Note: the PDK is modified. The flow below ran on IHP SG13G2 with a modified .lib file, in which the cells' delays, pin capacitances and power were randomly rescaled. The results are therefore not those of the original IHP SG13G2. The other PDK files (.lef, .gds, wire RC) are unchanged.

**src/rtl/seq_pkg.sv**
```systemverilog
// Shared constants, FSM state type and the LED pattern table for seq_player.
package seq_pkg;

  localparam int unsigned CH_DEF    = 4;
  localparam int unsigned DEPTH_DEF = 16;
  localparam int unsigned NSEQ_DEF  = 4;

  // Index widths of the stored table itself.
  localparam int unsigned TBL_SW = $clog2(NSEQ_DEF);
  localparam int unsigned TBL_IW = $clog2(DEPTH_DEF);

  typedef enum logic [1:0] {
    ST_IDLE = 2'd0,
    ST_SHOW = 2'd1,
    ST_GAP  = 2'd2,
    ST_DONE = 2'd3
  } seq_state_e;

  // One-hot LED patterns, one row per sequence.
  localparam logic [CH_DEF-1:0] SEQ_TABLE [NSEQ_DEF][DEPTH_DEF] = '{
    '{4'h1, 4'h4, 4'h2, 4'h8, 4'h1, 4'h8, 4'h4, 4'h8,
      4'h2, 4'h8, 4'h1, 4'h2, 4'h8, 4'h1, 4'h4, 4'h2},
    '{4'h8, 4'h4, 4'h2, 4'h1, 4'h8, 4'h4, 4'h2, 4'h1,
      4'h2, 4'h4, 4'h8, 4'h1, 4'h2, 4'h4, 4'h8, 4'h1},
    '{4'h2, 4'h1, 4'h8, 4'h4, 4'h4, 4'h2, 4'h1, 4'h8,
      4'h1, 4'h1, 4'h4, 4'h8, 4'h2, 4'h8, 4'h4, 4'h1},
    '{4'h4, 4'h8, 4'h1, 4'h2, 4'h8, 4'h2, 4'h4, 4'h1,
      4'h8, 4'h1, 4'h2, 4'h4, 4'h1, 4'h8, 4'h2, 4'h4}
  };

  // Port width helper that never collapses to zero bits.
  function automatic int unsigned clog2_min1(input int unsigned n);
    return (n <= 1) ? 1 : $clog2(n);
  endfunction

endpackage

```
**src/rtl/seq_rom.sv**
```systemverilog
// Combinational pattern lookup; out-of-table addresses return all zeros.
module seq_rom
  import seq_pkg::*;
#(
  parameter  int unsigned CH    = CH_DEF,
  parameter  int unsigned DEPTH = DEPTH_DEF,
  parameter  int unsigned NSEQ  = NSEQ_DEF,
  localparam int unsigned SW    = clog2_min1(NSEQ),
  localparam int unsigned IW    = clog2_min1(DEPTH)
) (
  input  logic [SW-1:0] i_sel,
  input  logic [IW-1:0] i_idx,
  output logic [CH-1:0] o_data_c
);

  always_comb begin
    o_data_c = '0;
    if ((32'(i_sel) < NSEQ_DEF) && (32'(i_idx) < DEPTH_DEF)) begin
      o_data_c = CH'(SEQ_TABLE[TBL_SW'(i_sel)][TBL_IW'(i_idx)]);
    end
  end

endmodule

```
**src/rtl/seq_player.sv**
```systemverilog
// LED sequence player: shows table entries with on/off timing, plus a registered lookup port.
// Optional abort input is enabled with `define SEQ_PLAYER_ABORT_EN.
module seq_player
  import seq_pkg::*;
#(
  parameter  int unsigned CH    = CH_DEF,
  parameter  int unsigned DEPTH = DEPTH_DEF,
  parameter  int unsigned NSEQ  = NSEQ_DEF,
  parameter  int unsigned TW    = 8,
  localparam int unsigned SW    = clog2_min1(NSEQ),
  localparam int unsigned IW    = clog2_min1(DEPTH),
  localparam int unsigned RW    = $clog2(DEPTH + 1)
) (
  input  logic          clk,
  input  logic          rst_n,
  input  logic          start,
`ifdef SEQ_PLAYER_ABORT_EN
  input  logic          abort,
`endif
  input  logic [SW-1:0] seq_sel,
  input  logic [RW-1:0] round,
  input  logic [TW-1:0] on_cyc,
  input  logic [TW-1:0] off_cyc,
  output logic [CH-1:0] leds,
  output logic          busy,
  output logic          done,
  output logic [IW-1:0] idx,
  input  logic [SW-1:0] rd_sel,
  input  logic [IW-1:0] rd_idx,
  output logic [CH-1:0] rd_data
);

  seq_state_e    r_state, w_state_nxt;
  logic [SW-1:0] r_sel, w_sel_nxt;
  logic [IW-1:0] r_idx, w_idx_nxt;
  logic [IW-1:0] r_last, w_last_nxt;
  logic [TW-1:0] r_cnt, w_cnt_nxt;
  logic [TW-1:0] r_on, w_on_nxt;
  logic [TW-1:0] r_off, w_off_nxt;
  logic [TW-1:0] w_on_eff;
  logic [CH-1:0] r_leds, w_leds_nxt, w_play_data;
  logic [CH-1:0] r_rd_data, w_rd_rom;
  logic          r_busy, w_busy_nxt;
  logic          r_done, w_done_nxt;
  logic          w_start_ok;

  // Last entry index to play, with round clamped into 1..DEPTH.
  function automatic logic [IW-1:0] clamp_last(input logic [RW-1:0] r);
    if (r == '0) return '0;
    if (32'(r) > DEPTH) return IW'(DEPTH - 1);
    return IW'(r - RW'(1));
  endfunction

`ifdef SEQ_PLAYER_ABORT_EN
  assign w_start_ok = start & ~abort;
`else
  assign w_start_ok = start;
`endif

  assign w_on_eff = (on_cyc == '0) ? TW'(1) : on_cyc;

  // Next-state and timer logic; r_cnt holds remaining cycles of the current phase minus one.
  always_comb begin
    w_state_nxt = r_state;
    w_sel_nxt   = r_sel;
    w_idx_nxt   = r_idx;
    w_last_nxt  = r_last;
    w_cnt_nxt   = r_cnt;
    w_on_nxt    = r_on;
    w_off_nxt   = r_off;
    case (r_state)
      ST_IDLE: begin
        if (w_start_ok) begin
          w_sel_nxt   = seq_sel;
          w_last_nxt  = clamp_last(round);
          w_on_nxt    = w_on_eff;
          w_off_nxt   = off_cyc;
          w_idx_nxt   = '0;
          w_cnt_nxt   = w_on_eff - TW'(1);
          w_state_nxt = ST_SHOW;
        end
      end
      ST_SHOW: begin
        if (r_cnt != '0) begin
          w_cnt_nxt = r_cnt - TW'(1);
        end else if (r_idx == r_last) begin
          w_state_nxt = ST_DONE;
        end else if (r_off == '0) begin
          w_idx_nxt = r_idx + IW'(1);
          w_cnt_nxt = r_on - TW'(1);
        end else begin
          w_state_nxt = ST_GAP;
          w_cnt_nxt   = r_off - TW'(1);
        end
      end
      ST_GAP: begin
        if (r_cnt != '0) begin
          w_cnt_nxt = r_cnt - TW'(1);
        end else begin
          w_state_nxt = ST_SHOW;
          w_idx_nxt   = r_idx + IW'(1);
          w_cnt_nxt   = r_on - TW'(1);
        end
      end
      ST_DONE: begin
        w_state_nxt = ST_IDLE;
      end
      default: begin
        w_state_nxt = ST_IDLE;
      end
    endcase
`ifdef SEQ_PLAYER_ABORT_EN
    if (abort && ((r_state == ST_SHOW) || (r_state == ST_GAP))) begin
      w_state_nxt = ST_IDLE;
      w_idx_nxt   = '0;
      w_cnt_nxt   = '0;
    end
`endif
  end

  // Outputs are registered from the next state so leds change on the same edge as the state.
  assign w_leds_nxt = (w_state_nxt == ST_SHOW) ? w_play_data : '0;
  assign w_busy_nxt = (w_state_nxt == ST_SHOW) || (w_state_nxt == ST_GAP);
  assign w_done_nxt = (w_state_nxt == ST_DONE);

  seq_rom #(
    .CH    (CH),
    .DEPTH (DEPTH),
    .NSEQ  (NSEQ)
  ) u_rom_play (
    .i_sel    (w_sel_nxt),
    .i_idx    (w_idx_nxt),
    .o_data_c (w_play_data)
  );

  seq_rom #(
    .CH    (CH),
    .DEPTH (DEPTH),
    .NSEQ  (NSEQ)
  ) u_rom_rd (
    .i_sel    (rd_sel),
    .i_idx    (rd_idx),
    .o_data_c (w_rd_rom)
  );

  always_ff @(posedge clk or negedge rst_n) begin
    if (!rst_n) begin
      r_state   <= ST_IDLE;
      r_sel     <= '0;
      r_idx     <= '0;
      r_last    <= '0;
      r_cnt     <= '0;
      r_on      <= '0;
      r_off     <= '0;
      r_leds    <= '0;
      r_busy    <= 1'b0;
      r_done    <= 1'b0;
      r_rd_data <= '0;
    end else begin
      r_state   <= w_state_nxt;
      r_sel     <= w_sel_nxt;
      r_idx     <= w_idx_nxt;
      r_last    <= w_last_nxt;
      r_cnt     <= w_cnt_nxt;
      r_on      <= w_on_nxt;
      r_off     <= w_off_nxt;
      r_leds    <= w_leds_nxt;
      r_busy    <= w_busy_nxt;
      r_done    <= w_done_nxt;
      r_rd_data <= w_rd_rom;
    end
  end

  assign leds    = r_leds;
  assign busy    = r_busy;
  assign done    = r_done;
  assign idx     = r_idx;
  assign rd_data = r_rd_data;

endmodule

```
**config.mk**
```make
export PLATFORM = ihp-sg13g2
export DESIGN_NAME = seq_player
export DESIGN_NICKNAME = d
export VERILOG_FILES = /design/src/rtl/seq_pkg.sv /design/src/rtl/seq_rom.sv /design/src/rtl/seq_player.sv
export SDC_FILE = /design/constraint.sdc
export NUM_CORES = 1
export LEC_CHECK = 0
export BUFFER_PORTS_ARGS = -buffer_cell sg13g2_buf_2
export CAP_MARGIN = 15
export CORE_UTILIZATION = 45
export CTS_BUF_LIST = sg13g2_buf_2
export DETAILED_ROUTE_END_ITERATION = 8
export GPL_TIMING_DRIVEN = 0
export LIB_FILES = /design/modified/sg13g2_stdcell_typ_1p20V_25C.lib
export PLACE_DENSITY_LB_ADDON = 0.3
export SYNTH_ARGS = -nofsm -noshare
export SYNTH_HDL_FRONTEND = slang
export SYNTH_SLANG_ARGS = --single-unit
```
**constraint.sdc**
```tcl
create_clock -name clk -period 4.36 [get_ports clk]
set_input_delay 0.218 -clock clk [delete_from_list [all_inputs] [get_ports clk]]
set_output_delay 0.218 -clock clk [all_outputs]
set_load 0.1 [all_outputs]
```
**ihp-sg13g2_excerpts/config.mk**
```make
# Excerpt of ihp-sg13g2/config.mk
# The design's config.mk overrides what is set with ?=.
export DONT_USE_CELLS += \
sg13g2_lgcp_1 \
sg13g2_sighold \
sg13g2_slgcp_1 \
sg13g2_dfrbp_2
export IO_PLACER_V ?= Metal2
export IO_PLACER_H ?= Metal3
export MIN_ROUTING_LAYER    ?= Metal2
export MAX_ROUTING_LAYER    ?= Metal5
```
**ihp-sg13g2_excerpts/tech.lef**
```lef
# Excerpt of ihp-sg13g2/lef/sg13g2_tech.lef
LAYER Metal1
  TYPE ROUTING ;
  DIRECTION HORIZONTAL ;
  PITCH 0.42 ;
  WIDTH 0.16 ;
END Metal1
LAYER Metal2
  TYPE ROUTING ;
  DIRECTION VERTICAL ;
  PITCH 0.48 ;
  WIDTH 0.20 ;
END Metal2
LAYER Metal3
  TYPE ROUTING ;
  DIRECTION HORIZONTAL ;
  PITCH 0.42 ;
  WIDTH 0.20 ;
END Metal3
LAYER Metal4
  TYPE ROUTING ;
  DIRECTION VERTICAL ;
  PITCH 0.48 ;
  WIDTH 0.20 ;
END Metal4
LAYER Metal5
  TYPE ROUTING ;
  DIRECTION HORIZONTAL ;
  PITCH 0.42 ;
  WIDTH 0.20 ;
END Metal5
# Excerpt of ihp-sg13g2/lef/sg13g2_stdcell.lef
SITE CoreSite
  CLASS CORE ;
  SIZE 0.48 BY 3.78 ;
END CoreSite
```
**ihp-sg13g2_excerpts/setRC.tcl**
```tcl
# Excerpt of ihp-sg13g2/setRC.tcl
# kohm/um and pF/um, for estimates until the routed wires are extracted.
set_layer_rc -layer Metal2 -resistance 2.53519E-03 -capacitance 1.69121E-04
set_layer_rc -layer Metal3 -resistance 1.54329E-03 -capacitance 1.82832E-04
set_layer_rc -layer Metal4 -resistance 6.31424E-04 -capacitance 1.66454E-04
set_layer_rc -layer Metal5 -resistance 6.84051E-04 -capacitance 8.57431E-05
set_wire_rc -signal -resistance 2.07259E-03 -capacitance 1.73072E-04
set_wire_rc -clock -resistance 2.48603E-03 -capacitance 1.44812E-04
```
**ihp-sg13g2_excerpts/modified/cells.lib**
```liberty
/* modified .lib (not the original values) */
/* An excerpt, not the whole library; the values are the modified ones that the flow read. Cells:
   for some kinds of gate, the type with the most instances after synthesis (run 1). It also covers
   part of the worst setup path after layout (run 1). Some of that path's arcs have their delay
   table, with only the index points near the path's slews and loads. Where several tables fit an
   arc's edges, the slowest sets its delay; tables that set no delay on this path are left out. The
   other tables are samples, cut to their first index points. Everything else is left out. */
/* /design/modified/sg13g2_stdcell_typ_1p20V_25C.lib (modified) */
library (sg13g2_stdcell_typ_1p20V_25C) {
  delay_model : table_lookup;
  capacitive_load_unit (1,pf);
  leakage_power_unit : "1pW";
  time_unit : "1ns";
  voltage_unit : "1V";
  nom_voltage : 1.2;
  power_lut_template (POWER_7x7ds1) {
    variable_1 : input_transition_time;
    variable_2 : total_output_net_capacitance;
  }
  lu_table_template (TIMING_DELAY_7x7ds1) {
    variable_1 : input_net_transition;
    variable_2 : total_output_net_capacitance;
  }
  power_lut_template (passive_POWER_7x1ds1) {
    variable_1 : input_transition_time;
  }
  cell (sg13g2_a21oi_1) {
    area : 9.072;
    cell_leakage_power : 95.0159;
    pin (Y) {
      direction : "output";
      function : "!((A1*A2)+B1)";
      max_capacitance : 0.3;
    }
    pin (A1) {
      direction : "input";
      capacitance : 0.00316462;
      rise_capacitance : 0.00313522;
      fall_capacitance : 0.00319402;
    }
    pin (A2) {
      direction : "input";
      capacitance : 0.00320196;
      rise_capacitance : 0.00325061;
      fall_capacitance : 0.00315332;
    }
    pin (B1) {
      direction : "input";
      capacitance : 0.0030222;
      rise_capacitance : 0.00309624;
      fall_capacitance : 0.00294818;
    }
  }
  cell (sg13g2_a221oi_1) {
    area : 14.5152;
    pin (Y) {
      direction : "output";
      function : "!((A1*A2)+(B1*B2)+C1)";
      max_capacitance : 0.3;
      timing () {
        related_pin : "A2";
        timing_sense : negative_unate;
        timing_type : combinational;
        when : "(A1 * B1 * !B2 * !C1)";
        cell_rise (TIMING_DELAY_7x7ds1) {
          index_1 ("0.0186, 0.0966");
          index_2 ("0.001, 0.0234, 0.039");
          values ( \
            "0.124552, 0.334193, 0.478284", \
            "0.156332, 0.367293, 0.511602" \
          );
        }
      }
    }
    pin (A1) {
      direction : "input";
      capacitance : 0.00311488;
      rise_capacitance : 0.00308831;
      fall_capacitance : 0.00314144;
    }
    pin (A2) {
      direction : "input";
      capacitance : 0.00315259;
      rise_capacitance : 0.0032033;
      fall_capacitance : 0.0031019;
    }
    pin (B1) {
      direction : "input";
      capacitance : 0.00307076;
      rise_capacitance : 0.00306202;
      fall_capacitance : 0.00307949;
    }
    pin (B2) {
      direction : "input";
      capacitance : 0.00317162;
      rise_capacitance : 0.00323951;
      fall_capacitance : 0.00310374;
    }
    pin (C1) {
      direction : "input";
      capacitance : 0.0029987;
      rise_capacitance : 0.00308004;
      fall_capacitance : 0.00291735;
    }
  }
  cell (sg13g2_and2_1) {
    area : 9.072;
    cell_leakage_power : 123.849;
    pin (X) {
      direction : "output";
      function : "(A*B)";
      max_capacitance : 0.3;
    }
    pin (A) {
      direction : "input";
      capacitance : 0.00256799;
      rise_capacitance : 0.00256981;
      fall_capacitance : 0.00256615;
    }
    pin (B) {
      direction : "input";
      capacitance : 0.00256148;
      rise_capacitance : 0.00261539;
      fall_capacitance : 0.00250757;
    }
  }
  cell (sg13g2_and4_1) {
    area : 14.5152;
    pin (X) {
      direction : "output";
      function : "(A*B*C*D)";
      max_capacitance : 0.3;
      timing () {
        related_pin : "A";
        timing_sense : positive_unate;
        timing_type : combinational;
        cell_fall (TIMING_DELAY_7x7ds1) {
          index_1 ("0.0186, 0.0966");
          index_2 ("0.001, 0.0234");
          values ( \
            "0.0635453, 0.120534", \
            "0.0992837, 0.157571" \
          );
        }
      }
    }
    pin (A) {
      direction : "input";
      capacitance : 0.00239347;
      rise_capacitance : 0.00237996;
      fall_capacitance : 0.00240697;
    }
    pin (B) {
      direction : "input";
      capacitance : 0.00252075;
      rise_capacitance : 0.00255556;
      fall_capacitance : 0.00248592;
    }
    pin (C) {
      direction : "input";
      capacitance : 0.0025161;
      rise_capacitance : 0.00256032;
      fall_capacitance : 0.00247188;
    }
    pin (D) {
      direction : "input";
      capacitance : 0.00252414;
      rise_capacitance : 0.00257789;
      fall_capacitance : 0.00247038;
    }
  }
  cell (sg13g2_buf_1) {
    area : 7.2576;
    cell_leakage_power : 92.6663;
    pin (X) {
      direction : "output";
      function : "A";
      max_capacitance : 0.3;
      timing () {
        related_pin : "A";
        timing_sense : positive_unate;
        timing_type : combinational;
        cell_rise (TIMING_DELAY_7x7ds1) {
          index_1 ("0.0186, 0.0966, 0.174");
          index_2 ("0.0234, 0.039, 0.0648");
          values ( \
            "0.0980178, 0.135057, 0.196196", \
            "0.126844, 0.163944, 0.224986", \
            "0.145162, 0.182192, 0.243337" \
          );
        }
      }
    }
    pin (A) {
      direction : "input";
      capacitance : 0.00208232;
      rise_capacitance : 0.00210931;
      fall_capacitance : 0.00205533;
    }
  }
  cell (sg13g2_dfrbpq_1) {
    area : 48.9888;
    cell_leakage_power : 546.252;
    pin (Q) {
      direction : "output";
      function : "IQ";
      max_capacitance : 0.3;
      timing () {
        related_pin : "CLK";
        timing_sense : non_unate;
        timing_type : rising_edge;
        cell_rise (TIMING_DELAY_7x7ds1) {
          index_1 ("0.0186, 0.0966");
          index_2 ("0.001, 0.0234, 0.039");
          values ( \
            "0.200079, 0.283592, 0.339036", \
            "0.24817, 0.332419, 0.388012" \
          );
        }
      }
    }
    pin (CLK) {
      direction : "input";
      capacitance : 0.00238192;
      rise_capacitance : 0.00255364;
      fall_capacitance : 0.00218159;
      internal_power () {
        rise_power (passive_POWER_7x1ds1) {
          index_1 ("0.0186, 0.0966, 0.174");
          values ( \
            "0.00596527, 0.00575667, 0.00577093" \
          );
        }
      }
    }
    pin (D) {
      direction : "input";
      capacitance : 0.00122087;
      rise_capacitance : 0.0012122;
      fall_capacitance : 0.00122956;
    }
    pin (RESET_B) {
      direction : "input";
      capacitance : 0.00437453;
      rise_capacitance : 0.00438307;
      fall_capacitance : 0.00436741;
    }
    ff (IQ,IQN) {
      clear : "RESET_B'";
      clocked_on : "CLK";
      next_state : "D";
    }
  }
  cell (sg13g2_inv_1) {
    area : 5.4432;
    cell_leakage_power : 78.124;
    pin (Y) {
      direction : "output";
      function : "!(A)";
      max_capacitance : 0.3;
      timing () {
        related_pin : "A";
        timing_sense : negative_unate;
        timing_type : combinational;
        cell_rise (TIMING_DELAY_7x7ds1) {
          index_1 ("0.0186, 0.0966");
          index_2 ("0.001, 0.0234, 0.039");
          values ( \
            "0.0185082, 0.0764072, 0.115323", \
            "0.0358501, 0.114641, 0.155108" \
          );
        }
      }
    }
    pin (A) {
      direction : "input";
      capacitance : 0.00209324;
      rise_capacitance : 0.00213102;
      fall_capacitance : 0.00205547;
    }
  }
  cell (sg13g2_mux2_1) {
    area : 18.144;
    cell_leakage_power : 256.193;
    pin (X) {
      direction : "output";
      function : "(!S*A0)+(S*A1)";
      max_capacitance : 0.3;
      timing () {
        related_pin : "A0";
        timing_sense : positive_unate;
        timing_type : combinational;
        cell_rise (TIMING_DELAY_7x7ds1) {
          index_1 ("0.0186, 0.0966");
          index_2 ("0.001, 0.0234, 0.039");
          values ( \
            "0.106535, 0.201764, 0.261622", \
            "0.154424, 0.250102, 0.31009" \
          );
        }
      }
      internal_power () {
        related_pin : "S";
        rise_power (POWER_7x7ds1) {
          index_1 ("0.0186, 0.0966");
          index_2 ("0.001, 0.0234");
          values ( \
            "0.00653527, 0.00680931", \
            "0.00646951, 0.00672965" \
          );
        }
      }
    }
    pin (A0) {
      direction : "input";
      capacitance : 0.00214102;
      rise_capacitance : 0.00217372;
      fall_capacitance : 0.00210832;
    }
    pin (A1) {
      direction : "input";
      capacitance : 0.00222115;
      rise_capacitance : 0.00225371;
      fall_capacitance : 0.00218859;
    }
    pin (S) {
      direction : "input";
      capacitance : 0.00388874;
      rise_capacitance : 0.00392437;
      fall_capacitance : 0.0038531;
    }
  }
  cell (sg13g2_nand2_1) {
    area : 7.2576;
    cell_leakage_power : 51.1847;
    pin (Y) {
      direction : "output";
      function : "!(A*B)";
      max_capacitance : 0.3;
    }
    pin (A) {
      direction : "input";
      capacitance : 0.00288593;
      rise_capacitance : 0.00292764;
      fall_capacitance : 0.00284422;
    }
    pin (B) {
      direction : "input";
      capacitance : 0.00297812;
      rise_capacitance : 0.00309603;
      fall_capacitance : 0.0028602;
    }
  }
  cell (sg13g2_nand4_1) {
    area : 10.8864;
    pin (Y) {
      direction : "output";
      function : "!(A*B*C*D)";
      max_capacitance : 0.3;
      timing () {
        related_pin : "D";
        timing_sense : negative_unate;
        timing_type : combinational;
        cell_fall (TIMING_DELAY_7x7ds1) {
          index_1 ("0.0966, 0.174");
          index_2 ("0.001, 0.0234, 0.039");
          values ( \
            "0.164279, 0.437877, 0.623471", \
            "0.191015, 0.473288, 0.659695" \
          );
        }
      }
    }
    pin (A) {
      direction : "input";
      capacitance : 0.00287103;
      rise_capacitance : 0.00290247;
      fall_capacitance : 0.00283958;
    }
    pin (B) {
      direction : "input";
      capacitance : 0.00301034;
      rise_capacitance : 0.00310698;
      fall_capacitance : 0.00291369;
    }
    pin (C) {
      direction : "input";
      capacitance : 0.00302907;
      rise_capacitance : 0.00313842;
      fall_capacitance : 0.00291972;
    }
    pin (D) {
      direction : "input";
      capacitance : 0.00299934;
      rise_capacitance : 0.00312127;
      fall_capacitance : 0.00287742;
    }
  }
  cell (sg13g2_nor2_1) {
    area : 7.2576;
    cell_leakage_power : 53.071;
    pin (Y) {
      direction : "output";
      function : "!(A+B)";
      max_capacitance : 0.3;
    }
    pin (A) {
      direction : "input";
      capacitance : 0.00258458;
      rise_capacitance : 0.00256035;
      fall_capacitance : 0.0026088;
    }
    pin (B) {
      direction : "input";
      capacitance : 0.0024812;
      rise_capacitance : 0.00254385;
      fall_capacitance : 0.00241854;
    }
  }
  cell (sg13g2_nor4_2) {
    area : 21.7728;
    pin (Y) {
      direction : "output";
      function : "!(A+B+C+D)";
      max_capacitance : 0.6;
      timing () {
        related_pin : "B";
        timing_sense : negative_unate;
        timing_type : combinational;
        cell_rise (TIMING_DELAY_7x7ds1) {
          index_1 ("0.0186, 0.0966, 0.174");
          index_2 ("0.001, 0.0468");
          values ( \
            "0.156411, 0.560377", \
            "0.193705, 0.599625", \
            "0.217977, 0.630839" \
          );
        }
      }
    }
    pin (A) {
      direction : "input";
      capacitance : 0.00489505;
      rise_capacitance : 0.0048385;
      fall_capacitance : 0.00495159;
    }
    pin (B) {
      direction : "input";
      capacitance : 0.00485959;
      rise_capacitance : 0.00484484;
      fall_capacitance : 0.00487432;
    }
    pin (C) {
      direction : "input";
      capacitance : 0.00482125;
      rise_capacitance : 0.00484513;
      fall_capacitance : 0.00479737;
    }
    pin (D) {
      direction : "input";
      capacitance : 0.00470387;
      rise_capacitance : 0.00486088;
      fall_capacitance : 0.00454687;
    }
  }
  cell (sg13g2_o21ai_1) {
    area : 9.072;
    cell_leakage_power : 101.312;
    pin (Y) {
      direction : "output";
      function : "!((A1+A2)*B1)";
      max_capacitance : 0.3;
      timing () {
        related_pin : "A1";
        timing_sense : negative_unate;
        timing_type : combinational;
        cell_rise (TIMING_DELAY_7x7ds1) {
          index_1 ("0.0186, 0.0966, 0.174");
          index_2 ("0.001, 0.0234");
          values ( \
            "0.0795414, 0.266116", \
            "0.113464, 0.304678", \
            "0.135522, 0.33768" \
          );
        }
      }
      internal_power () {
        related_pin : "B1";
        rise_power (POWER_7x7ds1) {
          index_1 ("0.0186, 0.0966");
          index_2 ("0.001, 0.0234");
          values ( \
            "0.00126008, 0.0016422", \
            "0.00114597, 0.00146658" \
          );
        }
      }
    }
    pin (A1) {
      direction : "input";
      capacitance : 0.00242752;
      rise_capacitance : 0.00249421;
      fall_capacitance : 0.00236082;
    }
    pin (A2) {
      direction : "input";
      capacitance : 0.00240523;
      rise_capacitance : 0.00253983;
      fall_capacitance : 0.00227064;
    }
    pin (B1) {
      direction : "input";
      capacitance : 0.00231093;
      rise_capacitance : 0.00237573;
      fall_capacitance : 0.00224614;
    }
  }
  cell (sg13g2_or2_1) {
    area : 9.072;
    cell_leakage_power : 71.2349;
    pin (X) {
      direction : "output";
      function : "(A+B)";
      max_capacitance : 0.3;
      timing () {
        related_pin : "A";
        timing_sense : positive_unate;
        timing_type : combinational;
        cell_rise (TIMING_DELAY_7x7ds1) {
          index_1 ("0.0186, 0.0966, 0.174");
          index_2 ("0.001, 0.0234");
          values ( \
            "0.0580577, 0.126011", \
            "0.0963363, 0.164829", \
            "0.121022, 0.19041" \
          );
        }
      }
    }
    pin (A) {
      direction : "input";
      capacitance : 0.00219719;
      rise_capacitance : 0.00218878;
      fall_capacitance : 0.00220559;
    }
    pin (B) {
      direction : "input";
      capacitance : 0.00204444;
      rise_capacitance : 0.00209057;
      fall_capacitance : 0.00199829;
    }
  }
  cell (sg13g2_xnor2_1) {
    area : 14.5152;
    pin (Y) {
      direction : "output";
      function : "!(A^B)";
      max_capacitance : 0.3;
      timing () {
        related_pin : "B";
        timing_sense : positive_unate;
        timing_type : combinational;
        when : "A";
        cell_rise (TIMING_DELAY_7x7ds1) {
          index_1 ("0.0966, 0.174");
          index_2 ("0.001, 0.0234");
          values ( \
            "0.113374, 0.190588", \
            "0.137497, 0.215722" \
          );
        }
      }
    }
    pin (A) {
      direction : "input";
      capacitance : 0.00460987;
      rise_capacitance : 0.00463708;
      fall_capacitance : 0.00458265;
    }
    pin (B) {
      direction : "input";
      capacitance : 0.00417241;
      rise_capacitance : 0.00418988;
      fall_capacitance : 0.00415495;
    }
  }
  cell (sg13g2_xor2_1) {
    area : 14.5152;
    cell_leakage_power : 205.147;
    pin (X) {
      direction : "output";
      function : "(A^B)";
      max_capacitance : 0.3;
    }
    pin (A) {
      direction : "input";
      capacitance : 0.00471112;
      rise_capacitance : 0.00476719;
      fall_capacitance : 0.00465504;
    }
    pin (B) {
      direction : "input";
      capacitance : 0.0042112;
      rise_capacitance : 0.00427775;
      fall_capacitance : 0.00414465;
    }
  }
}
```
The following results are with the modified .lib, not the original.
## After elaboration in Yosys (flattened, before gate mapping)

Cells that the tools add are included.
Widths: inputs -> output; s select.

- Flip-flop bits (word level): 46
- Bits of input ports: 32
- Output and inout port bits: 14
- Word-level logic and storage cells: 89

- $add $sub $neg: 6
- Magnitude comparators: 5
- Equal/unequal tests: 9
- Mux-type cells: 45
- Bitwise operators: 4
- Reduce and logical (&&, ||, !) cells: 9

Operators by type and width:

| cell | number |
|---|---|
| $bmux 64 s2 | 2 |
| $mux 64 | 4 |
| $mux 4 | 14 |
| $mux 8 | 6 |
| $bmux 4 s4 | 2 |
| $sub 8x1->8 const B | 4 |
| $pmux 8 s3 | 1 |
| $logic_not 8->1 | 2 |
| $mux 2 | 7 |
| $pmux 4 s3 | 1 |
| $ge 5x5->1 const B | 2 |
| $not 4->5 | 2 |
| $eq 2x2->1 const B | 4 |
| $pmux 2 s4 | 1 |
| $reduce_bool 8->1 | 1 |
| $mux 1 | 7 |
| $ge 3x3->1 const B | 2 |
| $not 2->3 | 2 |
| $gt 5x5->1 const B | 1 |
| $logic_not 5->1 | 1 |
| $add 4x1->4 const B | 1 |
| $eq 2x1->1 const B | 2 |
| $eq 4x4->1 | 1 |
| $sub 4x1->4 const B | 1 |
| 7 further kinds | 7 |

## Depth between registers and ports, before layout

Gate-level depths: netlist (run 1).

- Word-level depth: 10
- Mapped depth: 13
- Mapped depth without buffers: 10

## Modules after synthesis

A second synthesis (run 1) with hierarchy kept.

- Cell total of the unflattened synthesis: 451
- Area, all modules: 6736.5 sq um

Modules (own cells, without submodules):

| module | times used | cells an instance | area an instance (sq um) | sequential area each (sq um) |
|---|---|---|---|---|
| seq_player | 1 | 293 | 4860.7 | 2253.5 |
| seq_rom | 2 | 79 | 937.9 | 0.0 |

## Worst setup path before layout (run 1)

Ideal clock, no wire load.

- Kind: register to register
- From: register r_idx[0], in the netlist idx[0]
- To: register r_leds[2], in the netlist leds[2]
- Setup time: 0.177 ns
- Arrival time: 2.233 ns
- Data required time: 4.183 ns
- Path slack: 1.950 ns
- Cell stages (with the launch flop): 13
- Buffers on the path: 4
- Period minus slack after synthesis: 2.410 ns
- Path through: dfrbpq_1 > buf_4 > xnor2_1 > nand4_1 > buf_8 > and4_1 > nor4_2 > buf_8 > buf_4 > xnor2_1 > nand3_1 > and2_2 > a221oi_1

- Cells in the longest elaborated chain, start to end: 10
- Elaborated cells between the ends (all ways): 17
- Classes of those cells: add/sub (1); eq/ne (2); mux (13); bitwise (1)

RTL lines:

| element | RTL line | RTL |
|---|---|---|
| start: declaration | seq_player.sv:35 | `logic [IW-1:0] r_idx, w_idx_nxt;` |
| start signal: assignment | seq_player.sv:162 | `r_idx <= w_idx_nxt;` |
| $add 4x1->4 | seq_player.sv:89, seq_player.sv:101 |  |
| $mux 4 | seq_player.sv:88 | `end else if (r_off == '0) begin` |
| $mux 4 | seq_player.sv:86 | `end else if (r_idx == r_last) begin` |
| $mux 4 | seq_player.sv:84 | `if (r_cnt != '0) begin` |
| $pmux 4 s3 (*) | seq_player.sv:71 | `case (r_state)` |
| via u_rom_play.i_idx[2] | seq_rom.sv:12 | `input logic [IW-1:0] i_idx,` |
| $not 4->5 (not written as such) (*) | seq_rom.sv:19 | `o_data_c = CH'(SEQ_TABLE[TBL_SW'(i_sel)][TBL_IW'(i_idx)]);` |
| $bmux 4 s4 (*) | seq_rom.sv:19 |  |
| $mux 4 (not written as such) (*) (2 in a row) | seq_rom.sv:19 |  |
| $mux 4 (*) | seq_player.sv:122 | `assign w_leds_nxt = (w_state_nxt == ST_SHOW) ? w_play_data : '0;` |
| via w_leds_nxt[2] | seq_player.sv:41 | `logic [CH-1:0] r_leds, w_leds_nxt, w_play_data;` |
| end signal: assignment | seq_player.sv:167 | `r_leds <= w_leds_nxt;` |
| end: declaration | seq_player.sv:41 |  |

Mark *: on every way through the listed nets, which the timed path passes. The rest lies on a longest branch. The select of a mux whose other input is x is not followed.
A chain may end at the register's enable or synchronous reset.

## Final worst setup path (run 1)

Ends and elaborated chain as after synthesis.

## The excerpt's cells in the synthesized netlist (run 1)

Cells by type:

| library cell | number | area (sq um) |
|---|---|---|
| o21ai_1 | 49 | 444.5 |
| dfrbpq_1 | 46 | 2253.5 |
| a21oi_1 | 42 | 381.0 |
| nor2_1 | 40 | 290.3 |
| mux2_1 | 28 | 508.0 |
| nand2_1 | 23 | 166.9 |
| buf_1 | 21 | 152.4 |
| inv_1 | 17 | 92.5 |
| a221oi_1 | 14 | 203.2 |
| xor2_1 | 13 | 188.7 |
| and2_1 | 13 | 117.9 |
| xnor2_1 | 9 | 130.6 |
| nor4_2 | 6 | 130.6 |
| or2_1 | 6 | 54.4 |
| nand4_1 | 4 | 43.5 |
| and4_1 | 3 | 43.5 |
| types not in the excerpt (24) | 147 | 1741.2 |
| all cells | 481 | 6943.1 |

## Worst setup path after layout (run 1), arc by arc

Loads are pin plus wire capacitance. Wire resistance can move a delay away from a plain table lookup.

- Kind: register to register
- Clock arrival at the launching flip-flop: 0.2110 ns

Arcs:

| library cell | timing arc | edge in and out | input wire delay (ns) | input transition (ns) | load capacitance (pF) | arc delay (ns) | output arrival (ns) |
|---|---|---|---|---|---|---|---|
| dfrbpq_1 | CLK to Q | rise to rise | 0.0000 | 0.0530 | 0.0089 | 0.2508 | 0.4619 |
| buf_4 | A to X | rise to rise | 0.0001 | 0.0587 | 0.0141 | 0.0876 | 0.5495 |
| buf_1 | A to X | rise to rise | 0.0002 | 0.0276 | 0.0406 | 0.1415 | 0.6912 |
| xnor2_1 | A to Y | rise to rise | 0.0013 | 0.1450 | 0.0074 | 0.1547 | 0.8473 |
| nand4_1 | D to Y | rise to fall | 0.0000 | 0.1103 | 0.0081 | 0.2566 | 1.1039 |
| buf_8 | A to X | fall to fall | 0.0000 | 0.2038 | 0.0307 | 0.1213 | 1.2253 |
| and4_1 | A to X | fall to fall | 0.0006 | 0.0288 | 0.0057 | 0.0801 | 1.3060 |
| nor4_2 | B to Y | fall to rise | 0.0000 | 0.0318 | 0.0177 | 0.3100 | 1.6160 |
| buf_8 | A to X | rise to rise | 0.0004 | 0.3005 | 0.0156 | 0.1305 | 1.7469 |
| buf_1 | A to X | rise to rise | 0.0001 | 0.0296 | 0.0355 | 0.1304 | 1.8774 |
| buf_4 | A to X | rise to rise | 0.0007 | 0.1275 | 0.0149 | 0.1156 | 1.9937 |
| buf_1 | A to X | rise to rise | 0.0002 | 0.0309 | 0.0361 | 0.1326 | 2.1265 |
| xnor2_1 | B to Y | rise to rise | 0.0004 | 0.1297 | 0.0035 | 0.1324 | 2.2594 |
| nand3_1 | B to Y | rise to fall | 0.0000 | 0.0875 | 0.0038 | 0.1422 | 2.4016 |
| and2_2 | B to X | fall to fall | 0.0000 | 0.1138 | 0.0041 | 0.1248 | 2.5265 |
| a221oi_1 | A2 to Y | fall to rise | 0.0000 | 0.0253 | 0.0055 | 0.1697 | 2.6962 |

- Arrival time: 2.6963 ns
- Data required time: 4.3804 ns
- Path slack: 1.6841 ns

The following results are with the modified .lib, not the original.
==> results of run 1 <==
-- metal layers --
layer	global-route usage, %	wire length (µm)	up-vias
Metal1	-	-	1916
Metal2	20.5	7500	1770
Metal3	12.1	6450	150
Metal4	0.160	813	2
Metal5	0	27	-
-- state kept, by name, indices dropped and copies added, names as in the netlist --
name / count
r_cnt: 8
r_off: 8
r_on: 8
idx: 4
leds: 4
r_last: 4
rd_data: 4
r_sel: 2
r_state: 2
busy: 1
done: 1
-- layout make-up --
cell class                 count  area (µm²)
fill                         934        7290
multi-input combinational    371        3980
sequential                    46        2250
timing repair buffer          78         642
buffer                        43         577
inverter                      21         129
clock buffer                  11        99.8
-- worst paths after layout --
path | end | slack, ns | depth (start not counted)
setup / recovery | leds[2] | 1.68 | 15
hold / removal | r_last[3] | 0.20 | 3
setup reg to reg | leds[2] | 1.68 | 15
min in group asynchronous | r_cnt[5] | 0.34 | 2
max in group asynchronous | r_off[4] | 3.61 | 4
hold reg to reg | r_last[2] | 0.37 | 2
-- cell usage in the layout, fill, tap and decap left out, drive strengths merged, types with 13 or more instances in the layout --
master	instances
dfrbpq	46
nor2b	14
a221oi	14
nand2b	16
o21ai	49
nand2	24
nor3	22
nand3	13
a22oi	17
a21oi	42
nor4	14
nor2	42
inv	21
and2	14
buf	132
mux2	28
xor2	13
-- power groups by stage --
stage | Clock, µW | Combinational [µW] | Sequential [µW]
after CTS | 136 | 68.8 | 304
after detailed placement | 0 | 68.5 | 308
final | 130 | 69.1 | 304
after global routing | 151 | 75.8 | 303
after floorplan | 0 | 26.6 | 322
after global placement | 0 | 63.6 | 308
-- metrics by stage --
stage	setup WS, ns	cell area, µm²	cells	utilization (%)	power, µW
final	1.68	7690	570	51.3	503
after global routing	1.52	7690	570	51.3	530
after CTS	1.69	7690	570	51.3	508
after detailed placement	1.73	7590	559	50.6	377
after global placement	2.10	7320	523	48.9	372
after floorplan	1.95	6940	481	-	348
-- kinds of logic after synthesis --
family	after synthesis	share of synthesized area [%]
compound gates	132	19.3
xor+xnor	22	4.60
buf+inv	64	10.2
flops	46	32.5
mux	28	7.32
simple gates	189	26.1
-- worst max-delay path: stages (launching register included) --
cell and delay [ns]:
dfrbpq_1 0.25, buf_4 0.09, buf_1 0.14, xnor2_1 0.15, nand4_1 0.26, buf_8 0.12
and4_1 0.08, nor4_2 0.31, buf_8 0.13, buf_1 0.13, buf_4 0.12, buf_1 0.13
xnor2_1 0.13, nand3_1 0.14, and2_2 0.12, a221oi_1 0.17
==> flow_summary.json, run 1 <==
{
  "status": "finished clean",
  "ctsResizeCount": 0,
  "report.final.slew_viol_count": 0,
  "endpoint_kind": "register",
  "ir_drop_mv": 0.958,
  "grt_use_total_pct": 7.94,
  "start_util_pct": 46.4,
  "synth_cell_types": 40,
  "clkPwrFrac_pct": 25.8,
  "synth_nets": 513,
  "post-cts-setup-buffer-count": 0,
  "final_antenna_net_count": 0,
  "drive_gt1_share_pct": 16.5,
  "gp_congestion": 0.519,
  "grt_max_degree": 9,
  "drv_fanout": 0,
  "grt_first_pass_wirelength_um": 24100,
  "first_global_vias": 3815,
  "hold_slack_ns": 0.204,
  "path_max_fanout": 8,
  "min_period_over_period_pct": 61.4,
  "pwr-share-seq_pct": 60.5,
  "drc_errors": 0,
  "holdCritStartpoint": "round[3]",
  "power.density_nw_per_um2": 65.4,
  "synth.most_common_cell": "o21ai_1",
  "hp-class": "input port to register",
  "viasPerCell": 6.73,
  "vias": 3838,
  "synthTopCellsByCount": "49 x o21ai_1, 46 x dfrbpq_1, 42 x a21oi_1, 40 x nor2_1, 28 x mux2_1",
  "syn_avg_cell_area_um2": 14.4,
  "ys_seq_area_share_pct": 32.5,
  "io_pins": 46,
  "crit_start": "idx[0]",
  "nNetsFinal": 602,
  "clkTransAtPathRegs_ns": 0.05,
  "max_freq_mhz": 374,
  "power_frac_comb_pct": 13.7,
  "leakagePower_uw": 0.363,
  "syn_inst": 481,
  "rows": 32,
  "cts_tree": "done",
  "drtPass1Iterations": 6,
  "netlist.area_leader.share_pct": 32.5,
  "dp_hpwl_um": 11600,
  "yosys_warnings": 1,
  "wl_per_cell_um": 25.9,
  "die_y_um": 159,
  "switchingPower_uw": 134,
  "arrival_ns": 2.70,
  "relSlewSlack_pct": 82.7,
  "port_buffers": 42,
  "n_antenna_cell": 0,
  "skew_ns": 0.0149,
  "cts_root_buffer": "buf_2",
  "drtIter0Drc": 340,
  "die-area_um2": 25400,
  "synth_seq_cells": 46,
  "ys_top_cells_by_area": "dfrbpq_1 32%, mux2_1 7.3%, o21ai_1 6.4%",
  "gr-total-overflow": 0,
  "r2r_start": "idx[0]",
  "path_class": "register to register",
  "area_growth_pct": 10.7,
  "tapcell.inserted": 0,
  "clock_latency_ns": 0.22,
  "hold_viol": 0,
  "ys.flop_type": "dfrbpq_1",
  "die_w_um": 159,
  "hold_buffers": 0,
  "switching_share_pct": 26.6,
  "syn_area_um2": 6940,
  "period_minus_slack_ns": 2.68,
  "antenna_found_initial": 0,
  "p_int_uw": 369,
  "required_ns": 4.38,
  "wirelength_um": 14800,
  "synth_top_area_cell": "dfrbpq_1",
  "setup_violations": 0,
  "worstMarginPinSlew_ns": 0.434,
  "critPathLaunchType": "register",
  "totalNegativeSetupSlack_ns": 0,
  "clockBufferDepth": 2,
  "drv_cap": 0,
  "coreArea_um2": 15000,
  "grt_setup_unrepaired": "no",
  "cts_max_level": 3,
  "numCtsBuffers": 9,
  "cts_sinks": 46
}
(Power assumes the default switching activity.)
==> inputs of run 2 (changes only) <==
==> constraint.sdc (replaced) <==
create_clock -name clk -period 2.4 [get_ports clk]
set_input_delay 0.12 -clock clk [delete_from_list [all_inputs] [get_ports clk]]
set_output_delay 0.12 -clock clk [all_outputs]
set_load 0.1 [all_outputs]
The following results are with the modified .lib, not the original.
==> flow_summary.json, run 2 (synthesized netlist as in run 1, its figures left out) <==
{
  "status": "finished clean",
  "arrival_ns": 2.30,
  "skew_ns": 0.0194,
  "drc_errors": 0,
  "area_growth_pct": 16.1,
  "relSlewSlack_pct": 84.7,
  "final_common_cell": "buf_1",
  "drive_gt1_share_pct": 20.0,
  "vias": 4015,
  "grt_first_pass_wirelength_um": 24600,
  "die_w_um": 159,
  "die-area_um2": 25400,
  "gp_congestion": 0.515,
  "clock_latency_ns": 0.23,
  "cts_sinks": 46,
  "viasPerCell": 6.65,
  "grt_setup_unrepaired": "yes",
  "first_global_vias": 3818,
  "numCtsBuffers": 9,
  "grt_max_degree": 9,
  "path_max_fanout": 8,
  "leakagePower_uw": 0.358,
  "report.final.slew_viol_count": 0,
  "drtPass1Iterations": 4,
  "layoutNonFillerInstCount": 604,
  "cts_max_level": 3,
  "nNetsFinal": 631,
  "cts_root_buffer": "buf_2",
  "power.density_nw_per_um2": 114,
  "io_pins": 46,
  "antenna_found_initial": 0,
  "endpoint_kind": "register",
  "setup_violations": 0,
  "ir_drop_mv": 2.11,
  "clkTransAtPathRegs_ns": 0.07,
  "grt_use_total_pct": 8.17,
  "gr-total-overflow": 0,
  "port_buffers": 42,
  "start_util_pct": 46.4,
  "reg_top3": "r_cnt x8, r_off x8, r_on x8",
  "tapcell.inserted": 0,
  "totalNegativeSetupSlack_ns": 0,
  "drv_cap": 0,
  "post-route-util_pct": 53.8,
  "final_cell_mix": "72 x buf_1, 65 x buf_2, 49 x o21ai_1",
  "wl_per_cell_um": 25.4,
  "drv_fanout": 0,
  "path_class": "register to register",
  "hp-class": "input port to register",
  "n_antenna_cell": 0,
  "dp_hpwl_um": 11900,
  "drtIter0Drc": 323,
  "wirelength_um": 15400,
  "die_y_um": 159,
  "worstMarginPinSlew_ns": 0.383,
  "clockBufferDepth": 2,
  "final_antenna_net_count": 0,
  "hold_viol": 0,
  "rows": 32,
  "hold_buffers": 0,
  "coreArea_um2": 15000,
  "dp.cells": 559,
  "cts_tree": "done",
  "required_ns": 2.46,
  "max_freq_mhz": 447,
  "period_minus_slack_ns": 2.24,
  "critPathLaunchType": "register",
  "min_period_over_period_pct": 93.3
}
==> run 2: metal layers <==
metal   GRT usage (%)  wire length, µm  vias up
Metal4          0.107              989        0
Metal3           12.1             6570      200
Metal1              -                -     1988
Metal5              0                0        -
Metal2           21.7             7810     1827
==> run 2: repair_timing <==
action | CTS | global route
setup buffers | 7 | 22
resized for setup | 7 | 24
endpoints found under the setup margin | 4 | 4
pin swaps | 6 | 16
==> run 2: final timing paths <==
| path | start | to | slack (ns) | depth (start not counted) |
|---|---|---|---|---|
| max | r_cnt[0] | leds[3] | 0.16 | 15 |
| min | round[3] | r_last[3] | 0.1 | 3 |
| min reg2reg | r_last[2] | r_last[2] | 0.36 | 2 |
| max in group asynchronous | rst_n | r_off[4] | 1.73 | 4 |
| min in group asynchronous | rst_n | r_cnt[6] | 0.23 | 2 |
| max reg2reg | r_cnt[0] | leds[3] | 0.16 | 15 |
==> run 2: through the flow <==
stage	total power [µW]	area [µm²]	worst slack (ns)	hold WS (ns)
3_3_place_gp	676	7330	0.152	0.327
5_1_grt	971	8070	-0.0256	0.0589
2_1_floorplan	633	6950	0.00572	0.244
3_5_place_dp	685	7590	-0.271	0.337
6_report	917	8070	0.160	0.0959
4_1_cts	926	7790	-0.0120	0.0820
==> run 2: report_power, final <==
group / total (µW) / internal [µW] / switching [µW]
combinational: 126 / 41.1 / 84.4
clock: 239 / 84.1 / 154
sequential: 553 / 549 / 3.67
total: 917 / 674 / 243
==> run 2: cell type report <==
class / instances / area [µm²]
inverter: 21 / 129
sequential: 46 / 2260
timing repair buffer: 107 / 933
buffer: 43 / 586
multi-input combinational: 371 / 4030
clock inverter: 5 / 27.2
fill: 871 / 6910
clock buffer: 11 / 99.8
==> run 2: critical path, cell delays in order (launching register included) <==
cell      delay [ns]
dfrbpq_2        0.26
buf_16          0.07
or4_1           0.22
buf_4           0.09
nor4_2          0.23
and4_1          0.23
nor4_2          0.07
buf_2           0.09
buf_8           0.07
buf_8           0.07
buf_8           0.06
buf_8           0.06
nor4_2          0.17
a221oi_1        0.08
o21ai_1         0.14
and4_1          0.19
==> inputs of run 3 (changes only) <==
--- a/config.mk
+++ b/config.mk
@@ -7,7 +7,7 @@
 export LEC_CHECK = 0
 export BUFFER_PORTS_ARGS = -buffer_cell sg13g2_buf_2
 export CAP_MARGIN = 15
-export CORE_UTILIZATION = 45
+export CORE_UTILIZATION = 36
 export CTS_BUF_LIST = sg13g2_buf_2
 export DETAILED_ROUTE_END_ITERATION = 8
 export GPL_TIMING_DRIVEN = 0
The following results are with the modified .lib, not the original.
==> flow_summary.json, run 3 (synthesized netlist as in run 1, its figures left out) <==
{
  "final_antenna_net_count": 0,
  "setup_violations": 0,
  "wl_per_cell_um": 26.4,
  "min_period_over_period_pct": 95.6,
  "reg_top3": "r_cnt x8, r_off x8, r_on x8",
  "n_antenna_cell": 0,
  "clock_latency_ns": 0.22,
  "antenna_found_initial": 0,
  "nNetsFinal": 626,
  "slowest_delay_ns": 0.27,
  "period_minus_slack_ns": 2.30,
  "tapcell.inserted": 0,
  "cts_tree": "done",
  "cp_common_cell": "buf_8",
  "report.final.slew_viol_count": 0,
  "die_y_um": 174,
  "path_max_fanout": 8,
  "viasPerCell": 6.59,
  "critPathBufInv": 5,
  "drv_fanout": 0,
  "path_class": "register to register",
  "n_fill_cell": 1196,
  "start_util_pct": 36.9,
  "endpoint_kind": "register",
  "top_usage_layer": "Metal2",
  "drv_cap": 0,
  "routed-wl-metal4_um": 914,
  "metal4_usage_pct": 0,
  "wl_metal2_um": 7870,
  "required_ns": 2.43,
  "vias": 3917,
  "register_area_um2": 2260,
  "ir_drop_mv": 1.57,
  "route.metal3.wl_um": 6900,
  "leakagePower_uw": 0.527,
  "rows": 36,
  "r2r_cells": 13,
  "area_growth_pct": 15.4,
  "crit_family": "simple AND/OR/NAND/NOR gates",
  "grt_use_total_pct": 6.96,
  "first_global_vias": 3850,
  "die-area_um2": 30200,
  "hp-class": "input port to register",
  "final_cell_mix": "65 x buf_1, 65 x buf_2, 49 x o21ai_1",
  "gr-total-overflow": 0,
  "io_pins": 46,
  "skew_ns": 0.0122,
  "finalPower_uw": 926,
  "relSlewSlack_pct": 85.1,
  "grt_max_degree": 9,
  "clockBufferDepth": 2,
  "status": "finished clean",
  "cp_slowest_cell": "mux2_1",
  "dp_hpwl_um": 12000,
  "wirelength_um": 15700,
  "rr_endpoint": "leds[1]",
  "drtPass1Iterations": 4,
  "drtIter0Drc": 238,
  "gp_congestion": 0.510,
  "path_cells": "buf_8 > or4_1 > buf_8 > nor3_2 > mux2_1 > a21o_2 > inv_2 > buf_2 > buf_4 > nand3_1 > o21ai_1 > nor2_2 > a221oi_1",
  "critPathLaunchType": "register",
  "cts_max_level": 3,
  "hold_depth": 3,
  "arrival_ns": 2.33,
  "grt_use_metal2_pct": 17.6,
  "cts_root_buffer": "buf_2",
  "die_w_um": 174,
  "grt_first_pass_wirelength_um": 24900,
  "worstMarginPinSlew_ns": 0.373,
  "layout_setup_ws_ns": 0.105,
  "coreArea_um2": 18800,
  "clkTransAtPathRegs_ns": 0.06,
  "drc_errors": 0,
  "grt_use_metal3_pct": 11.0,
  "post-place-ws_ns": -0.252,
  "hold_viol": 0,
  "rrSetupSlack_ns": 0.10,
  "max_freq_mhz": 436,
  "cts_sinks": 46,
  "r2r_start": "r_cnt[4]",
  "multi_input_area_um2": 4020,
  "min_to": "r_last[3]",
  "power.density_nw_per_um2": 115,
  "holdCritStartpoint": "round[3]",
  "drive_gt1_share_pct": 20.4,
  "port_buffers": 42,
  "numCtsBuffers": 9
}
-- run 3: cell count changes in the layout (fill, tap and decap cells not counted), sizes merged --
cell,change
buf,-5
inv,-5
-- run 3: timing repair --
action                     in CTS  in global routing
setup buffers                   8                 17
hold buffers                    0                  0
setup endpoints to repair       4                  4
resized for setup               8                 27
pin swaps                       4                 23
-- run 3: worst register-to-register path: stages (launching register included) --
cell      delay, ns
dfrbpq_1       0.25
buf_8          0.07
or4_1          0.23
buf_8          0.08
nor3_2         0.17
mux2_1         0.27
a21o_2         0.16
inv_2          0.05
buf_2          0.08
buf_4          0.10
nand3_1        0.19
o21ai_1        0.20
nor2_2         0.10
a221oi_1       0.17
-- run 3: per-layer routing --
layer,vias up,part of all wire [%]
Metal2,1787,50
Metal5,-,0.089
Metal3,162,44
Metal1,1966,-
Metal4,2,5.8
-- run 3: area by class of cell --
class                           instances  area share [%]
Clock buffer                           11            1.25
Inverter                               21            1.61
Multi-Input combinational cell        371            50.1
Sequential cell                        46            28.2
Buffer                                 43            7.31
Timing Repair Buffer                  102            11.5
-- run 3: worst max-delay path by stage --
stage          cells after the start     start      end  slack, ns
2_1_floorplan                     12    idx[1]  leds[2]      0.006
6_report                          13  r_cnt[4]  leds[1]       0.10
3_3_place_gp                      11  r_off[0]  leds[3]       0.12
4_1_cts                           13  r_off[0]  leds[2]      0.004
3_5_place_dp                      15    idx[0]  leds[2]      -0.25
5_1_grt                           13  r_cnt[4]  leds[1]      -0.08
-- run 3: power breakdown --
group / switching, µW / internal, µW
Clock: 167 / 80.7
Sequential: 3.67 / 548
Combinational: 84.4 / 40.9
-- run 3: metrics by stage --
step / std cells / util, % / setup TNS [ns] / hold slack [ns] / instance area (µm²)
final: 594 / 42.6 / 0 / 0.109 / 8010
after global routing: 594 / 42.6 / -0.128 / 0.0865 / 8010
after CTS: 577 / 41.3 / 0 / 0.0925 / 7770
after detailed placement: 558 / 40.3 / -0.681 / 0.329 / 7580
after global placement: 523 / 38.9 / 0 / 0.328 / 7330
after floorplan: 481 / - / 0 / 0.244 / 6950
